**config.mk**
```make
export PLATFORM = asap7
export DESIGN_NAME = x7seg_scan_flat
export DESIGN_NICKNAME = d
export VERILOG_FILES = /design/src/rtl/x7seg_if.sv /design/src/rtl/x7seg_scan.sv /design/src/flat_wrapper.sv
export SDC_FILE = /design/constraint.sdc
export NUM_CORES = 1
export LEC_CHECK = 0
export BUFFER_PORTS_ARGS = -buffer_cell BUFx2_ASAP7_75t_R
export CORE_ASPECT_RATIO = 0.9
export CORE_MARGIN = 1
export CORE_UTILIZATION = 40
export CORNER = BC
export CTS_CLUSTER_DIAMETER = 8
export CTS_CLUSTER_SIZE = 25
export DETAILED_ROUTE_END_ITERATION = 8
export SKIP_CTS_REPAIR_TIMING = 1
export SLEW_MARGIN = 30
export SYNTH_ARGS = -nofsm -noshare
export SYNTH_HDL_FRONTEND = slang
export SYNTH_SLANG_ARGS = --single-unit
```
**constraint.sdc**
```tcl
# times in ps, capacitances in fF
create_clock -name clk -period 580 [get_ports clk]
set_input_delay 87 -clock clk [delete_from_list [all_inputs] [get_ports clk]]
set_output_delay 87 -clock clk [all_outputs]
set_load 2 [all_outputs]
```
**src/rtl/x7seg_if.sv**
```systemverilog
// Load/status/display bundle of the x7seg_scan display controller.
// The slave side is the controller; the master side is whoever loads it and owns the pins.
interface x7seg_if #(
  parameter int NDIG = 4
);
  logic [4*NDIG-1:0] x;
  logic              mode;
  logic              ld;
  logic              busy;
  logic              ovf;
  logic [6:0]        g_to_a;
  logic [NDIG-1:0]   an;

  modport master (
    output x, mode, ld,
    input  busy, ovf, g_to_a, an
  );

  modport slave (
    input  x, mode, ld,
    output busy, ovf, g_to_a, an
  );
endinterface

```
**src/rtl/x7seg_scan.sv**
```systemverilog
// Multiplexed common-anode seven-segment controller: hex or shift-add-3 decimal load, scanned output.
// Define X7SEG_BLANK_EN to blank leading-zero digits (digit 0 always lit, no blanking while ovf=1).
module x7seg_scan #(
  parameter int NDIG         = 4,
  parameter int BIN_W        = 14,
  parameter int REFRESH_BITS = 18
) (
  input  logic       clk,
  input  logic       clr,
  x7seg_if.slave     bus,
  output logic [0:0] dbg_state
);

  localparam int SEL_W = (NDIG > 1) ? $clog2(NDIG) : 1;
  localparam int CNT_W = REFRESH_BITS + SEL_W;
  localparam int ACC_W = 4 * (NDIG + 1);
  localparam int BC_W  = $clog2(BIN_W + 1);

  localparam logic [0:0] S_IDLE = 1'b0;
  localparam logic [0:0] S_CONV = 1'b1;

  localparam logic [6:0] SEG_DASH = 7'b0111111;
  localparam logic [6:0] SEG_OFF  = 7'b1111111;

  logic [0:0]        state;
  logic [4*NDIG-1:0] disp;
  logic              ovf_q;
  logic [BIN_W-1:0]  bin_q;
  logic [ACC_W-1:0]  acc;
  logic              carry_q;
  logic [BC_W-1:0]   bit_cnt;

  logic [ACC_W-1:0]  acc_adj;
  logic [ACC_W-1:0]  acc_next;
  logic              carry_out;
  logic              last_shift;

  logic [CNT_W-1:0]        cnt;
  logic [SEL_W-1:0]        sel;
  logic [REFRESH_BITS-1:0] dwell;
  logic                    wrap;

  logic [NDIG-1:0] blank;
  logic [3:0]      cur_digit;
  logic            cur_blank;
  logic [6:0]      seg_q;
  logic [NDIG-1:0] an_q;

  // Handshake: ld is a single-cycle strobe taken at a rising edge only when busy=0
  // (state IDLE); while busy=1 it is dropped, never queued.
  assign bus.busy   = (state == S_CONV);
  assign bus.ovf    = ovf_q;
  assign bus.g_to_a = seg_q;
  assign bus.an     = an_q;
  assign dbg_state  = state;

  function automatic logic [6:0] seg7(input logic [3:0] d);
    logic [6:0] s;
    case (d)
      4'h0:    s = 7'b1000000;
      4'h1:    s = 7'b1111001;
      4'h2:    s = 7'b0100100;
      4'h3:    s = 7'b0110000;
      4'h4:    s = 7'b0011001;
      4'h5:    s = 7'b0010010;
      4'h6:    s = 7'b0000010;
      4'h7:    s = 7'b1111000;
      4'h8:    s = 7'b0000000;
      4'h9:    s = 7'b0010000;
      4'hA:    s = 7'b0001000;
      4'hB:    s = 7'b0000011;
      4'hC:    s = 7'b1000110;
      4'hD:    s = 7'b0100001;
      4'hE:    s = 7'b0000110;
      default: s = 7'b0001110;
    endcase
    return s;
  endfunction

  // Shift-add-3 step: correct every BCD digit that would exceed 9 after doubling.
  always_comb begin
    acc_adj = acc;
    for (int i = 0; i <= NDIG; i++) begin
      if (acc[4*i +: 4] >= 4'd5) begin
        acc_adj[4*i +: 4] = acc[4*i +: 4] + 4'd3;
      end
    end
    acc_next   = {acc_adj[ACC_W-2:0], bin_q[BIN_W-1]};
    carry_out  = acc_adj[ACC_W-1];
    last_shift = (bit_cnt == BC_W'(BIN_W - 1));
  end

  always_ff @(posedge clk) begin
    if (clr) begin
      state   <= S_IDLE;
      disp    <= '0;
      ovf_q   <= 1'b0;
      bin_q   <= '0;
      acc     <= '0;
      carry_q <= 1'b0;
      bit_cnt <= '0;
    end else begin
      case (state)
        S_IDLE: begin
          if (bus.ld) begin
            if (bus.mode) begin
              bin_q   <= bus.x[BIN_W-1:0];
              acc     <= '0;
              carry_q <= 1'b0;
              bit_cnt <= '0;
              state   <= S_CONV;
            end else begin
              disp  <= bus.x;
              ovf_q <= 1'b0;
            end
          end
        end
        S_CONV: begin
          acc     <= acc_next;
          bin_q   <= bin_q << 1;
          carry_q <= carry_q | carry_out;
          bit_cnt <= bit_cnt + BC_W'(1);
          if (last_shift) begin
            disp  <= acc_next[4*NDIG-1:0];
            ovf_q <= (|acc_next[ACC_W-1 -: 4]) | carry_q | carry_out;
            state <= S_IDLE;
          end
        end
        default: state <= S_IDLE;
      endcase
    end
  end

  // Scan counter: upper bits pick the digit, lower bits set the dwell; it wraps
  // early so a non-power-of-two digit count never selects a missing digit.
  assign sel   = cnt[CNT_W-1 -: SEL_W];
  assign dwell = cnt[REFRESH_BITS-1:0];
  assign wrap  = (sel == SEL_W'(NDIG - 1)) && (&dwell);

  always_ff @(posedge clk) begin
    if (clr) begin
      cnt <= '0;
    end else if (wrap) begin
      cnt <= '0;
    end else begin
      cnt <= cnt + CNT_W'(1);
    end
  end

  always_comb begin
    blank = '0;
`ifdef X7SEG_BLANK_EN
    begin
      logic zero_above;
      zero_above = 1'b1;
      for (int i = NDIG - 1; i >= 1; i--) begin
        zero_above = zero_above && (disp[4*i +: 4] == 4'd0);
        blank[i]   = zero_above && !ovf_q;
      end
    end
`endif
  end

  assign cur_digit = disp[4*int'(sel) +: 4];
  assign cur_blank = blank[sel];

  // Pin registers lag sel/disp by one clock; overflow forces dashes on every digit.
  always_ff @(posedge clk) begin
    if (clr) begin
      seg_q <= SEG_OFF;
      an_q  <= '1;
    end else begin
      if (ovf_q) begin
        seg_q <= SEG_DASH;
      end else if (cur_blank) begin
        seg_q <= SEG_OFF;
      end else begin
        seg_q <= seg7(cur_digit);
      end
      an_q <= cur_blank ? {NDIG{1'b1}} : ~(NDIG'(1) << sel);
    end
  end

endmodule

```
**src/flat_wrapper.sv**
```systemverilog
// flat-port wrapper written by rule: the top's interface ports become plain ports
module x7seg_scan_flat 
#(
  parameter int NDIG         = 4,
  parameter int BIN_W        = 14,
  parameter int REFRESH_BITS = 18
)
  (clk, clr, dbg_state, bus_x, bus_mode, bus_ld, bus_busy, bus_ovf, bus_g_to_a, bus_an);
  x7seg_if #(.NDIG(NDIG)) bus_i ();
  input  logic clk;
  input  logic clr;
  output logic [0:0] dbg_state;
  input wire logic [$bits(bus_i.x)-1:0] bus_x;
  input wire logic [$bits(bus_i.mode)-1:0] bus_mode;
  input wire logic [$bits(bus_i.ld)-1:0] bus_ld;
  output wire logic [$bits(bus_i.busy)-1:0] bus_busy;
  output wire logic [$bits(bus_i.ovf)-1:0] bus_ovf;
  output wire logic [$bits(bus_i.g_to_a)-1:0] bus_g_to_a;
  output wire logic [$bits(bus_i.an)-1:0] bus_an;
  assign bus_i.x = bus_x;
  assign bus_i.mode = bus_mode;
  assign bus_i.ld = bus_ld;
  assign bus_busy = bus_i.busy;
  assign bus_ovf = bus_i.ovf;
  assign bus_g_to_a = bus_i.g_to_a;
  assign bus_an = bus_i.an;
  x7seg_scan #(.NDIG(NDIG), .BIN_W(BIN_W), .REFRESH_BITS(REFRESH_BITS)) u_core (.clk(clk), .clr(clr), .bus(bus_i), .dbg_state(dbg_state));
endmodule
```
==> results.txt, run 1 <==
CTS tree -> done
ANT nets after route -> 0
CTS buffer count -> 9
CP startpoint kind -> flip-flop
Root Buffer -> BUFx4
Warnings, synthesis -> 1
I/O Buffers -> 33
# setup viols final -> 0
Cell Chain, Critical Path -> BUFx3 > INVx1 > BUFx2
period utilisation layout -> 0.547
remaining global-route overflow -> 0
fin util -> 0.436
Worst Path Class, Setup -> flip-flop to primary output
fin cells -> 595
register share of total power -> 0.542
CP Max Fanout -> 55
max layer used -> M5
commonest non-fill, non-tap cells in the layout -> DFFHQNx1 (87), INVx1 (47), AO21x1 (46)
WL final -> 1090 um
core area -> 157 um2
Final Net Count -> 522
largest cells by area after synthesis -> DFFHQNx1 (40%), AO21x1 (6.5%), NAND2x1 (5.5%)
commonest non-fill, non-tap cell in the layout -> DFFHQNx1
worst-margin pin slew -> 201 ps
Rows -> 44
Main synth FF type -> DFFHQNx1
Die X -> 15.3 um
ANT cells -> 0
Worst setup EP type -> primary output
Worst slew margin -> 0.373
vias in the first global route -> 3,771
setup ws final -> 263 ps
post-synth top area cell -> DFFHQNx1
Ports -> 34
clk buf depth -> 2
Final min period -> 317 ps
Die Area -> 214 um2
Cell Area, Placed -> 66.4 um2
leakage -> 42.4 nW
DRC viols -> 0
outcome -> completed
Worst R2R Path Depth -> 6
Crit path required time -> 493 ps
drt via density -> 6.77
switching power total -> 0.126 mW
Design Area, Final -> 68.5 um2
RePlAce Congestion -> 0.537
clock share of power -> 0.337
Synth Cell Area -> 63.7 um2
RSZ-0062 raised after global routing -> false
Die Ht -> 14.0 um
max incr delay on CP -> 52 ps
Mapped Nets -> 508
area share of the largest cell type after synthesis -> 0.403
CP arrival -> 230 ps
WHS -> 41.2 ps
M3 WL -> 521 um
synthesized flop and latch total -> 88
largest net degree at the start of global routing -> 56
slowest stage cell, crit path -> BUFx3
Clock Skew -> 3.57 ps
GR Util All Layers -> 0.0657
Placed Cells -> 579
fmax -> 3150 MHz
initial DRC count -> 94
# Max-Cap Violations -> 0
final slew viol count -> 0
Comb pwr share -> 0.122
pre-CTS WS -> 240 ps
hpwl dp -> 770 um
post-route setup TNS -> 0 ps
drt pass-1 iters -> 4
Initial Utilization -> 0.406
ys async rst share -> 0
via count -> 4,027
cell count after synthesis -> 488
Layout fillers -> 795
later-pin clock latency in the skew report -> 49 ps
endpoints failing hold -> 0
internal power -> 0.323 mW
sequential share of the synthesized area -> 0.403
PD cells -> 6550 nW/um2
post-synth cell types -> 32
Peak VDD IR -> 2.24 mV
layout cell share with drive strength beyond 1 -> 0.333
H-Tree Level Count -> 3
M4 Wirelength -> 77 um
Worst-path clk slew -> 22 ps
Hold Path Class -> flip-flop to flip-flop
drt wl/cell -> 1.83 um
Final Power -> 0.449 mW
P&R area growth vs syn -> 7.46%
clock sinks -> 88
M2 WL -> 463 um
first-pass GRT wire length -> 1790 um
Avg Cell Area, Syn -> 0.131 um2
sw frac -> 0.280
WHS Path Cells -> 1
## worst max-delay path, delay by kind of cell (launching register included)
kind                   cells  cell delay, ps
buffers and inverters      3             128
DFF                        1              42
## state kept, by name, summed over array words and instances (netlist names)
name               cells
u_core.carry_q         1
u_core.bus.an          4
u_core.bit_cnt         4
u_core.bus.busy        1
u_core.bus.g_to_a      7
u_core.bus.ovf         1
u_core.bin_q          14
u_core.cnt            20
u_core.acc            20
u_core.disp           16
## final timing paths
path                   startpoint              end  slack (ps)
hold reg to reg    u_core.disp[8]   u_core.disp[8]          41
setup reg to reg  u_core.bus.busy  u_core.bin_q[1]         284
hold / removal     u_core.disp[8]   u_core.disp[8]          41
setup / recovery  u_core.bus.busy         bus_busy         263
## final cells by class
type | count | area [um2] | share of cell area
Multi-Input combinational cell | 322 | 33.7 | 0.491
Sequential cell | 88 | 25.7 | 0.375
Tap cell | 88 | 2.57 | 0.0375
Timing Repair Buffer | 34 | 2.49 | 0.0364
Inverter | 47 | 2.06 | 0.0300
Clock buffer | 11 | 1.27 | 0.0185
Clock inverter | 5 | 0.787 | 0.0115
## cells by family (layout without fill, tap and decap cells)
group / Yosys count / count (layout) / share of synthesized area
adders and majority gates: 1 / 1 / 0.00206
xor gates and xnor gates: 12 / 12 / 0.0302
AOI/OAI and AO/OA: 146 / 146 / 0.263
DFF: 88 / 88 / 0.403
buffers and inverters: 78 / 97 / 0.0698
and+or+nand+nor: 163 / 163 / 0.232
## power by group through the flow
stage               Sequential [mW]  Combinational [mW]  Clock [mW]
CTS                           0.243              0.0550       0.154
finish                        0.243              0.0546       0.151
detailed placement            0.252              0.0550           0
floorplan                     0.251              0.0468           0
global route                  0.244              0.0577       0.162
global placement              0.252              0.0546           0
## cells in the mapped netlist, types with 14 or more instances
library cell,count
INVx1,47
AND2x2,37
BUFx2,28
OA211x2,24
OR3x1,16
NAND2x1,40
OR2x2,14
NOR2x1,21
AND3x1,19
AO21x1,47
OA21x2,20
DFFHQNx1,88
OAI22x1,19
## per-layer routing
metal  track usage  up-vias
M3           0.126      153
M1               -     1692
M5          0.0157        0
M2           0.152     2156
M6               0        0
M4          0.0265       26
M7               0        -
Power figures use the tool's default switching activity.
==> run 2: changes to the inputs <==
Settings changed: ABC_AREA from default to 1.
Clock period 580 ps to 290 ps, I/O delays scaled along.
==> run 2 against run 1 <==
Global-route usage grew 0.052 points. Non-clock buffer count up 8. Critical path depth increased by 2. Critical endpoint is now u_core.disp[7].
==> results.txt, run 2 <==
Crit path required time -> 331 ps (-162 ps)
GR Layer Usage M3 -> 0.124 (-0.00204)
GR Util M2 -> 0.160 (+0.00838)
RR Startpoint -> u_core.bus.busy
Worst setup EP type -> flip-flop
clk buf depth -> 2 (unchanged)
remaining global-route overflow -> 0 (unchanged)
endpoints failing hold -> 0 (unchanged)
Final Net Count -> 646 (+24%)
Reg2Reg Setup Slack -> 74 ps (-210 ps)
Worst slew margin -> 0.645 (+0.272)
Root Buffer -> BUFx4
DRC viols -> 0 (unchanged)
area share of the largest cell type after synthesis -> 0.357 (-0.0456)
I/O Buffers -> 33 (unchanged)
RSZ-0062 raised after global routing -> false
outcome -> completed
post-synth top area cell -> DFFHQNx1
ys async rst share -> 0 (unchanged)
fmax -> 4630 MHz
CP Max Fanout -> 43 (-22%)
Clock Skew -> 3.78 ps (+0.210 ps)
cell count after synthesis -> 598 (+23%)
GR Util All Layers -> 0.0662 (+0.000519)
Ports -> 34 (unchanged)
Cell Area, Placed -> 75.7 um2 (+14%)
drt wl/cell -> 1.72 um (-6.2%)
layer carrying the most global-route usage -> M2
CTS buffer count -> 9 (unchanged)
CP startpoint kind -> flip-flop
first-pass GRT wire length -> 2030 um (+14%)
Main synth FF type -> DFFHQNx1
drt via density -> 6.37 (-5.8%)
layout cell share with drive strength beyond 1 -> 0.226 (-0.108)
slowest stage cell, crit path -> BUFx3
WHS Path Cells -> 3 (+2)
top cells by count, synth -> INVx1 (89), DFFHQNx1 (88), NAND2x1 (73)
later-pin clock latency in the skew report -> 49 ps (about the same)
commonest non-fill, non-tap cell in the layout -> INVx1
worst path bufs/invs -> 2 (-1)
GR Util M4 -> 0.0179 (-0.00854)
leakage -> 48.0 nW (+13%)
largest cells by area after synthesis -> DFFHQNx1 (36%), NAND2x1 (8.9%), NOR2x1 (8.3%)
Peak VDD IR -> 3.04 mV (+35%)
worst-margin pin slew -> 114 ps (-87.0 ps)
Hold Path Sink -> u_core.disp[4]
drt pass-1 iters -> 3 (-1)
Final min period -> 216 ps
beginning of the worst hold path -> bus_x[4]
post-synth cell types -> 32 (unchanged)
sequential share of the synthesized area -> 0.357 (-0.0456)
core area -> 175 um2 (+11%)
period utilisation layout -> 0.745
# setup viols final -> 0 (unchanged)
max incr delay on CP -> 46 ps (-7 ps)
delay-heaviest family, CP -> buffers and inverters
post-route setup TNS -> 0 ps (unchanged)
Hold Path Class -> input pin to flip-flop
vias in the first global route -> 4,339 (+15%)
final slew viol count -> 0 (unchanged)
clock sinks -> 88 (unchanged)
CP arrival -> 257 ps (+27 ps)
ANT nets after route -> 0 (unchanged)
via count -> 4,596 (+14%)
Design Area, Final -> 77.4 um2 (+13%)
worst reg2reg path endpoint -> u_core.disp[7]
P&R area growth vs syn -> 7.60%
Warnings, synthesis -> 1 (unchanged)
Rows -> 46 (+4.5%)
biggest regs -> u_core.acc (20), u_core.cnt (20), u_core.disp (16)
Worst Path Class, Setup -> flip-flop to flip-flop
commonest non-fill, non-tap cells in the layout -> INVx1 (89), DFFHQNx1 (88), NAND2x1 (73)
Avg Cell Area, Syn -> 0.120 um2 (-8.0%)
Die Ht -> 14.7 um (+5.3%)
ANT cells -> 0 (unchanged)
Die X -> 16.1 um (+5.4%)
multi-input combinational cell area -> 39.9 um2 (+18%)
Mapped Nets -> 618 (+22%)
largest net degree at the start of global routing -> 44 (-21%)
Cell Chain, Critical Path -> BUFx3 > OAI21x1 > INVx3 > AO21x1 > NOR2x1
RePlAce Congestion -> 0.548 (+2.1%)
hpwl dp -> 931 um (+21%)
PD cells -> 11,900 nW/um2 (+81%)
H-Tree Level Count -> 3 (unchanged)
Synth Cell Area -> 71.9 um2 (+13%)
CTS tree -> done
initial DRC count -> 84 (-11%)
Die Area -> 237 um2 (+11%)
Worst-path clk slew -> 21 ps (about the same)
fin util -> 0.442 (+0.00614)
WL final -> 1240 um (+14%)
Layout fillers -> 902 (+13%)
Seq. cell area -> 25.7 um2 (about the same)
top-count cell post-synth -> INVx1
Initial Utilization -> 0.411 (+0.00514)
Worst R2R Path Depth -> 5 (-1)
synthesized flop and latch total -> 88 (unchanged)
# Max-Cap Violations -> 0 (unchanged)
Worst Setup SP -> u_core.bus.busy
==> run 2: changes by cell type after synthesis, sizes merged, moves of 9 or more <==
cell,before,now
OAI22,19,1
OAI21,9,37
OR3,18,4
OR2,17,8
AO221,10,0
AND2,37,27
AO22,0,14
OA211,24,2
NAND2,40,75
NOR2,21,70
AOI21,9,48
AO21,47,33
INV,47,94
==> run 2: layer usage <==
layer / vias up / share of wire / wire, um
M1: 1948 / - / -
M6: 0 / 0 / 0
M7: - / 0 / 0
M5: 0 / 0.025 / 31
M2: 2484 / 0.47 / 577
M4: 32 / 0.045 / 56
M3: 132 / 0.46 / 572
==> run 2: cell families (layout without fill, tap and decap cells) <==
| group | Yosys count | count (layout) | share of synthesized area |
|---|---|---|---|
| compound gates | 156 | 156 | 0.239 |
| xor+xnor | 18 | 18 | 0.0402 |
| fa+ha+maj | 1 | 1 | 0.00183 |
| buf+inv | 119 | 150 | 0.0886 |
| flops | 88 | 88 | 0.357 |
| simple gates | 216 | 216 | 0.273 |
==> run 2: tightest hold or removal path: stages <==
cell and delay, ps:
BUFx2 12, AOI21x1 9, AOI21x1 7
==> run 2: worst max path at each step <==
| stage | to | slack (ps) | cells past startpoint |
|---|---|---|---|
| floorplan | u_core.cnt[15] | 99 | 6 |
| CTS | u_core.bus.g_to_a[2] | 76 | 9 |
| global placement | u_core.bus.g_to_a[5] | 80 | 9 |
| finish | u_core.disp[7] | 74 | 5 |
| detailed placement | u_core.bus.g_to_a[0] | 75 | 9 |
| global route | u_core.bus.g_to_a[2] | 67 | 9 |
==> run 2: report_power, final <==
group	switching (mW)	internal, mW	leakage, nW
Clock	0.164	0.129	1.39
Sequential	0.00988	0.477	14.1
Combinational	0.0858	0.0530	32.4
==> run 2: final cells by class <==
| type | count | share of cell area |
|---|---|---|
| Clock buffer | 10 | 0.0175 |
| Clock inverter | 4 | 0.00433 |
| Inverter | 94 | 0.0545 |
| Multi-Input combinational cell | 391 | 0.515 |
| Sequential cell | 88 | 0.332 |
| Tap cell | 92 | 0.0347 |
| Timing Repair Buffer | 42 | 0.0420 |
==> run 2: metrics by stage <==
step                      total power, mW  std cells  worst slack, ps  hold WS [ps]
final                               0.918        721             73.9          10.0
after global routing                0.944        721             67.2          7.99
after CTS                           0.925        721             75.5          8.60
after detailed placement            0.644        707             75.0          37.3
after global placement              0.644        707             79.8          36.4
after floorplan                     0.621        598             99.1          34.0
==> run 3: changes to the inputs <==
Clock period 290 ps to 222 ps, I/O delays scaled along.
==> run 3 against run 2 <==
Via count is 1.6% higher. Critical endpoint is now u_core.bus.g_to_a[2]. Combinational power up 36%. Critical path type unchanged. Total power grew 46%. Highest routed layer unchanged. Utilization up 1.4 points. Final area rose by 3.1%. Largest cell class unchanged. Sequential power increased by 31%. Worst hold slack improved by 0.16 ps. Final cell count grew 2.4%. Clock-buffer cell count up 4. Global-route usage up 0.14 points. Sequential cell count stayed put.
==> results.txt, run 3 (synthesized netlist as in run 2, its figures left out) <==
CTS buffer count -> 9 (unchanged)
clk buf depth -> 2 (unchanged)
M3 WL -> 607 um (+6.1%)
RePlAce Congestion -> 0.560 (+2.2%)
H-Tree Level Count -> 3 (unchanged)
setup ws final -> 25.9 ps (-48.0 ps)
Peak VDD IR -> 5.99 mV (+97%)
Initial Utilization -> 0.411 (unchanged)
Comb pwr share -> 0.141 (-0.010)
final slew viol count -> 0 (unchanged)
Crit path required time -> 259 ps (-73 ps)
clock share of power -> 0.386 (+0.067)
M2 WL -> 559 um (-3.1%)
M4 Wirelength -> 64 um (+14%)
leakage -> 50.0 nW (+4.2%)
remaining global-route overflow -> 0 (unchanged)
RSZ-0062 raised after global routing -> false
drt pass-1 iters -> 3 (unchanged)
Ports -> 34 (unchanged)
Root Buffer -> BUFx4
CP arrival -> 233 ps (-25 ps)
commonest non-fill, non-tap cells in the layout -> INVx1 (89), DFFHQNx1 (88), NAND2x1 (73)
Final Net Count -> 661 (+2.3%)
later-pin clock latency in the skew report -> 50 ps (about the same)
P&R area growth vs syn -> 10.9%
drt wl/cell -> 1.71 um (-0.41%)
Final Power -> 1.34 mW (+46%)
GR Util All Layers -> 0.0676 (+0.00140)
internal power -> 0.993 mW (+51%)
Cell Chain, Critical Path -> BUFx6f > NOR2x1 > OAI21x1 > NAND2x2 > INVx2 > NOR2x1 > NAND2x1 > NAND3x1
switching power total -> 0.351 mW (+35%)
period utilisation layout -> 0.883 (+0.138)
first-pass GRT wire length -> 2070 um (+1.7%)
Worst slew margin -> 0.727 (+0.0816)
sw frac -> 0.261 (-0.0216)
Worst Path Class, Setup -> flip-flop to flip-flop
core area -> 175 um2 (unchanged)
largest net degree at the start of global routing -> 44 (unchanged)
PD cells -> 16,900 nW/um2 (+42%)
I/O Buffers -> 33 (unchanged)
slowest stage cell, crit path -> DFFHQNx1
CTS tree -> done
# setup viols final -> 0 (unchanged)
Worst setup EP type -> flip-flop
CP Max Fanout -> 13 (-70%)
hpwl dp -> 943 um (+1.3%)
clock sinks -> 88 (unchanged)
register share of total power -> 0.473 (-0.057)
fmax -> 5100 MHz (+10%)
WL final -> 1260 um (+1.9%)
Cell Area, Placed -> 76.1 um2 (+0.62%)
max incr delay on CP -> 52 ps (+6 ps)
initial DRC count -> 83 (-1.2%)
outcome -> completed
vias in the first global route -> 4,437 (+2.3%)
ANT cells -> 0 (unchanged)
layout cell share with drive strength beyond 1 -> 0.246 (+0.0204)
Worst-path clk slew -> 22 ps (+2 ps)
endpoints failing hold -> 0 (unchanged)
Most Frequent Cell on Critical Path -> NOR2x1
post-route setup TNS -> 0 ps (unchanged)
DRC viols -> 0 (unchanged)
via count -> 4,670 (+1.6%)
Hold Path Class -> input pin to flip-flop
Die Area -> 237 um2 (unchanged)
ANT nets after route -> 0 (unchanged)
Die X -> 16.1 um (unchanged)
Die Ht -> 14.7 um (unchanged)
worst-margin pin slew -> 87.5 ps (-26.1 ps)
CP startpoint kind -> flip-flop
Design Area, Final -> 79.7 um2 (+3.1%)
biggest regs -> u_core.acc (20), u_core.cnt (20), u_core.disp (16)
Clock Skew -> 4.49 ps (+0.715 ps)
commonest non-fill, non-tap cell in the layout -> INVx1
Final min period -> 196 ps (-20.0 ps)
Rows -> 46 (unchanged)
pre-CTS WS -> 27.3 ps (-47.7 ps)
drt via density -> 6.33 (-0.73%)
# Max-Cap Violations -> 0 (unchanged)
## run 3: cell types whose count changed in the layout (fill, tap and decap cells not counted)
cell,change
BUFx2,+11
INVx3,-3
BUFx12,+2
BUFx3,+2
BUFx6f,+2
BUFx24,+1
BUFx4f,+1
CKINVDCx5p33,+1
INVx5,+1
INVx6,-1
## run 3: path summary, 6_finish.rpt
kind	start	end	slack, ps	cells past startpoint
worst max-delay path	u_core.cnt[18]	u_core.bus.g_to_a[2]	26	8
worst min-delay path	bus_x[0]	u_core.bin_q[0]	10	3
worst max register to register	u_core.cnt[18]	u_core.bus.g_to_a[2]	26	8
worst min register to register	u_core.cnt[17]	u_core.cnt[17]	37	1
## run 3: layer usage
| metal | global-route usage | part of all wire |
|---|---|---|
| M6 | 0 | 0 |
| M7 | 0 | 0 |
| M2 | 0.157 | 0.44 |
| M4 | 0.0227 | 0.051 |
| M5 | 0.0147 | 0.023 |
| M3 | 0.134 | 0.48 |
## run 3: cell type report
cell class                      instances  area [um2]
Sequential cell                        88        25.7
Clock inverter                          2       0.423
Tap cell                               92        2.68
Inverter                               94        4.21
Multi-Input combinational cell        391        39.9
Timing Repair Buffer                   57        4.52
Clock buffer                           14        2.38
Fill cell                             912        95.3
## run 3: per-stage QoR
stage | std cells | hold slack [ps] | util
after global placement | 711 | 36.3 | 0.435
after detailed placement | 711 | 36.5 | 0.435
after global routing | 738 | 7.78 | 0.456
final | 738 | 10.2 | 0.456
after floorplan | 598 | 34.0 | -
after CTS | 727 | -2.36 | 0.451
## run 3: power groups by stage
stage | Sequential [mW] | Clock [mW] | Combinational (mW)
after CTS | 0.636 | 0.528 | 0.186
after global routing | 0.637 | 0.546 | 0.199
after global placement | 0.660 | 0 | 0.185
after floorplan | 0.657 | 0 | 0.154
after detailed placement | 0.660 | 0 | 0.186
final | 0.636 | 0.519 | 0.189
## run 3: critical path: cells and delay by family, from the launching register on
kind | cells | cell delay (ps)
and+or+nand+nor | 5 | 73
DFF | 1 | 52
buffers and inverters | 2 | 44
AOI/OAI and AO/OA | 1 | 11
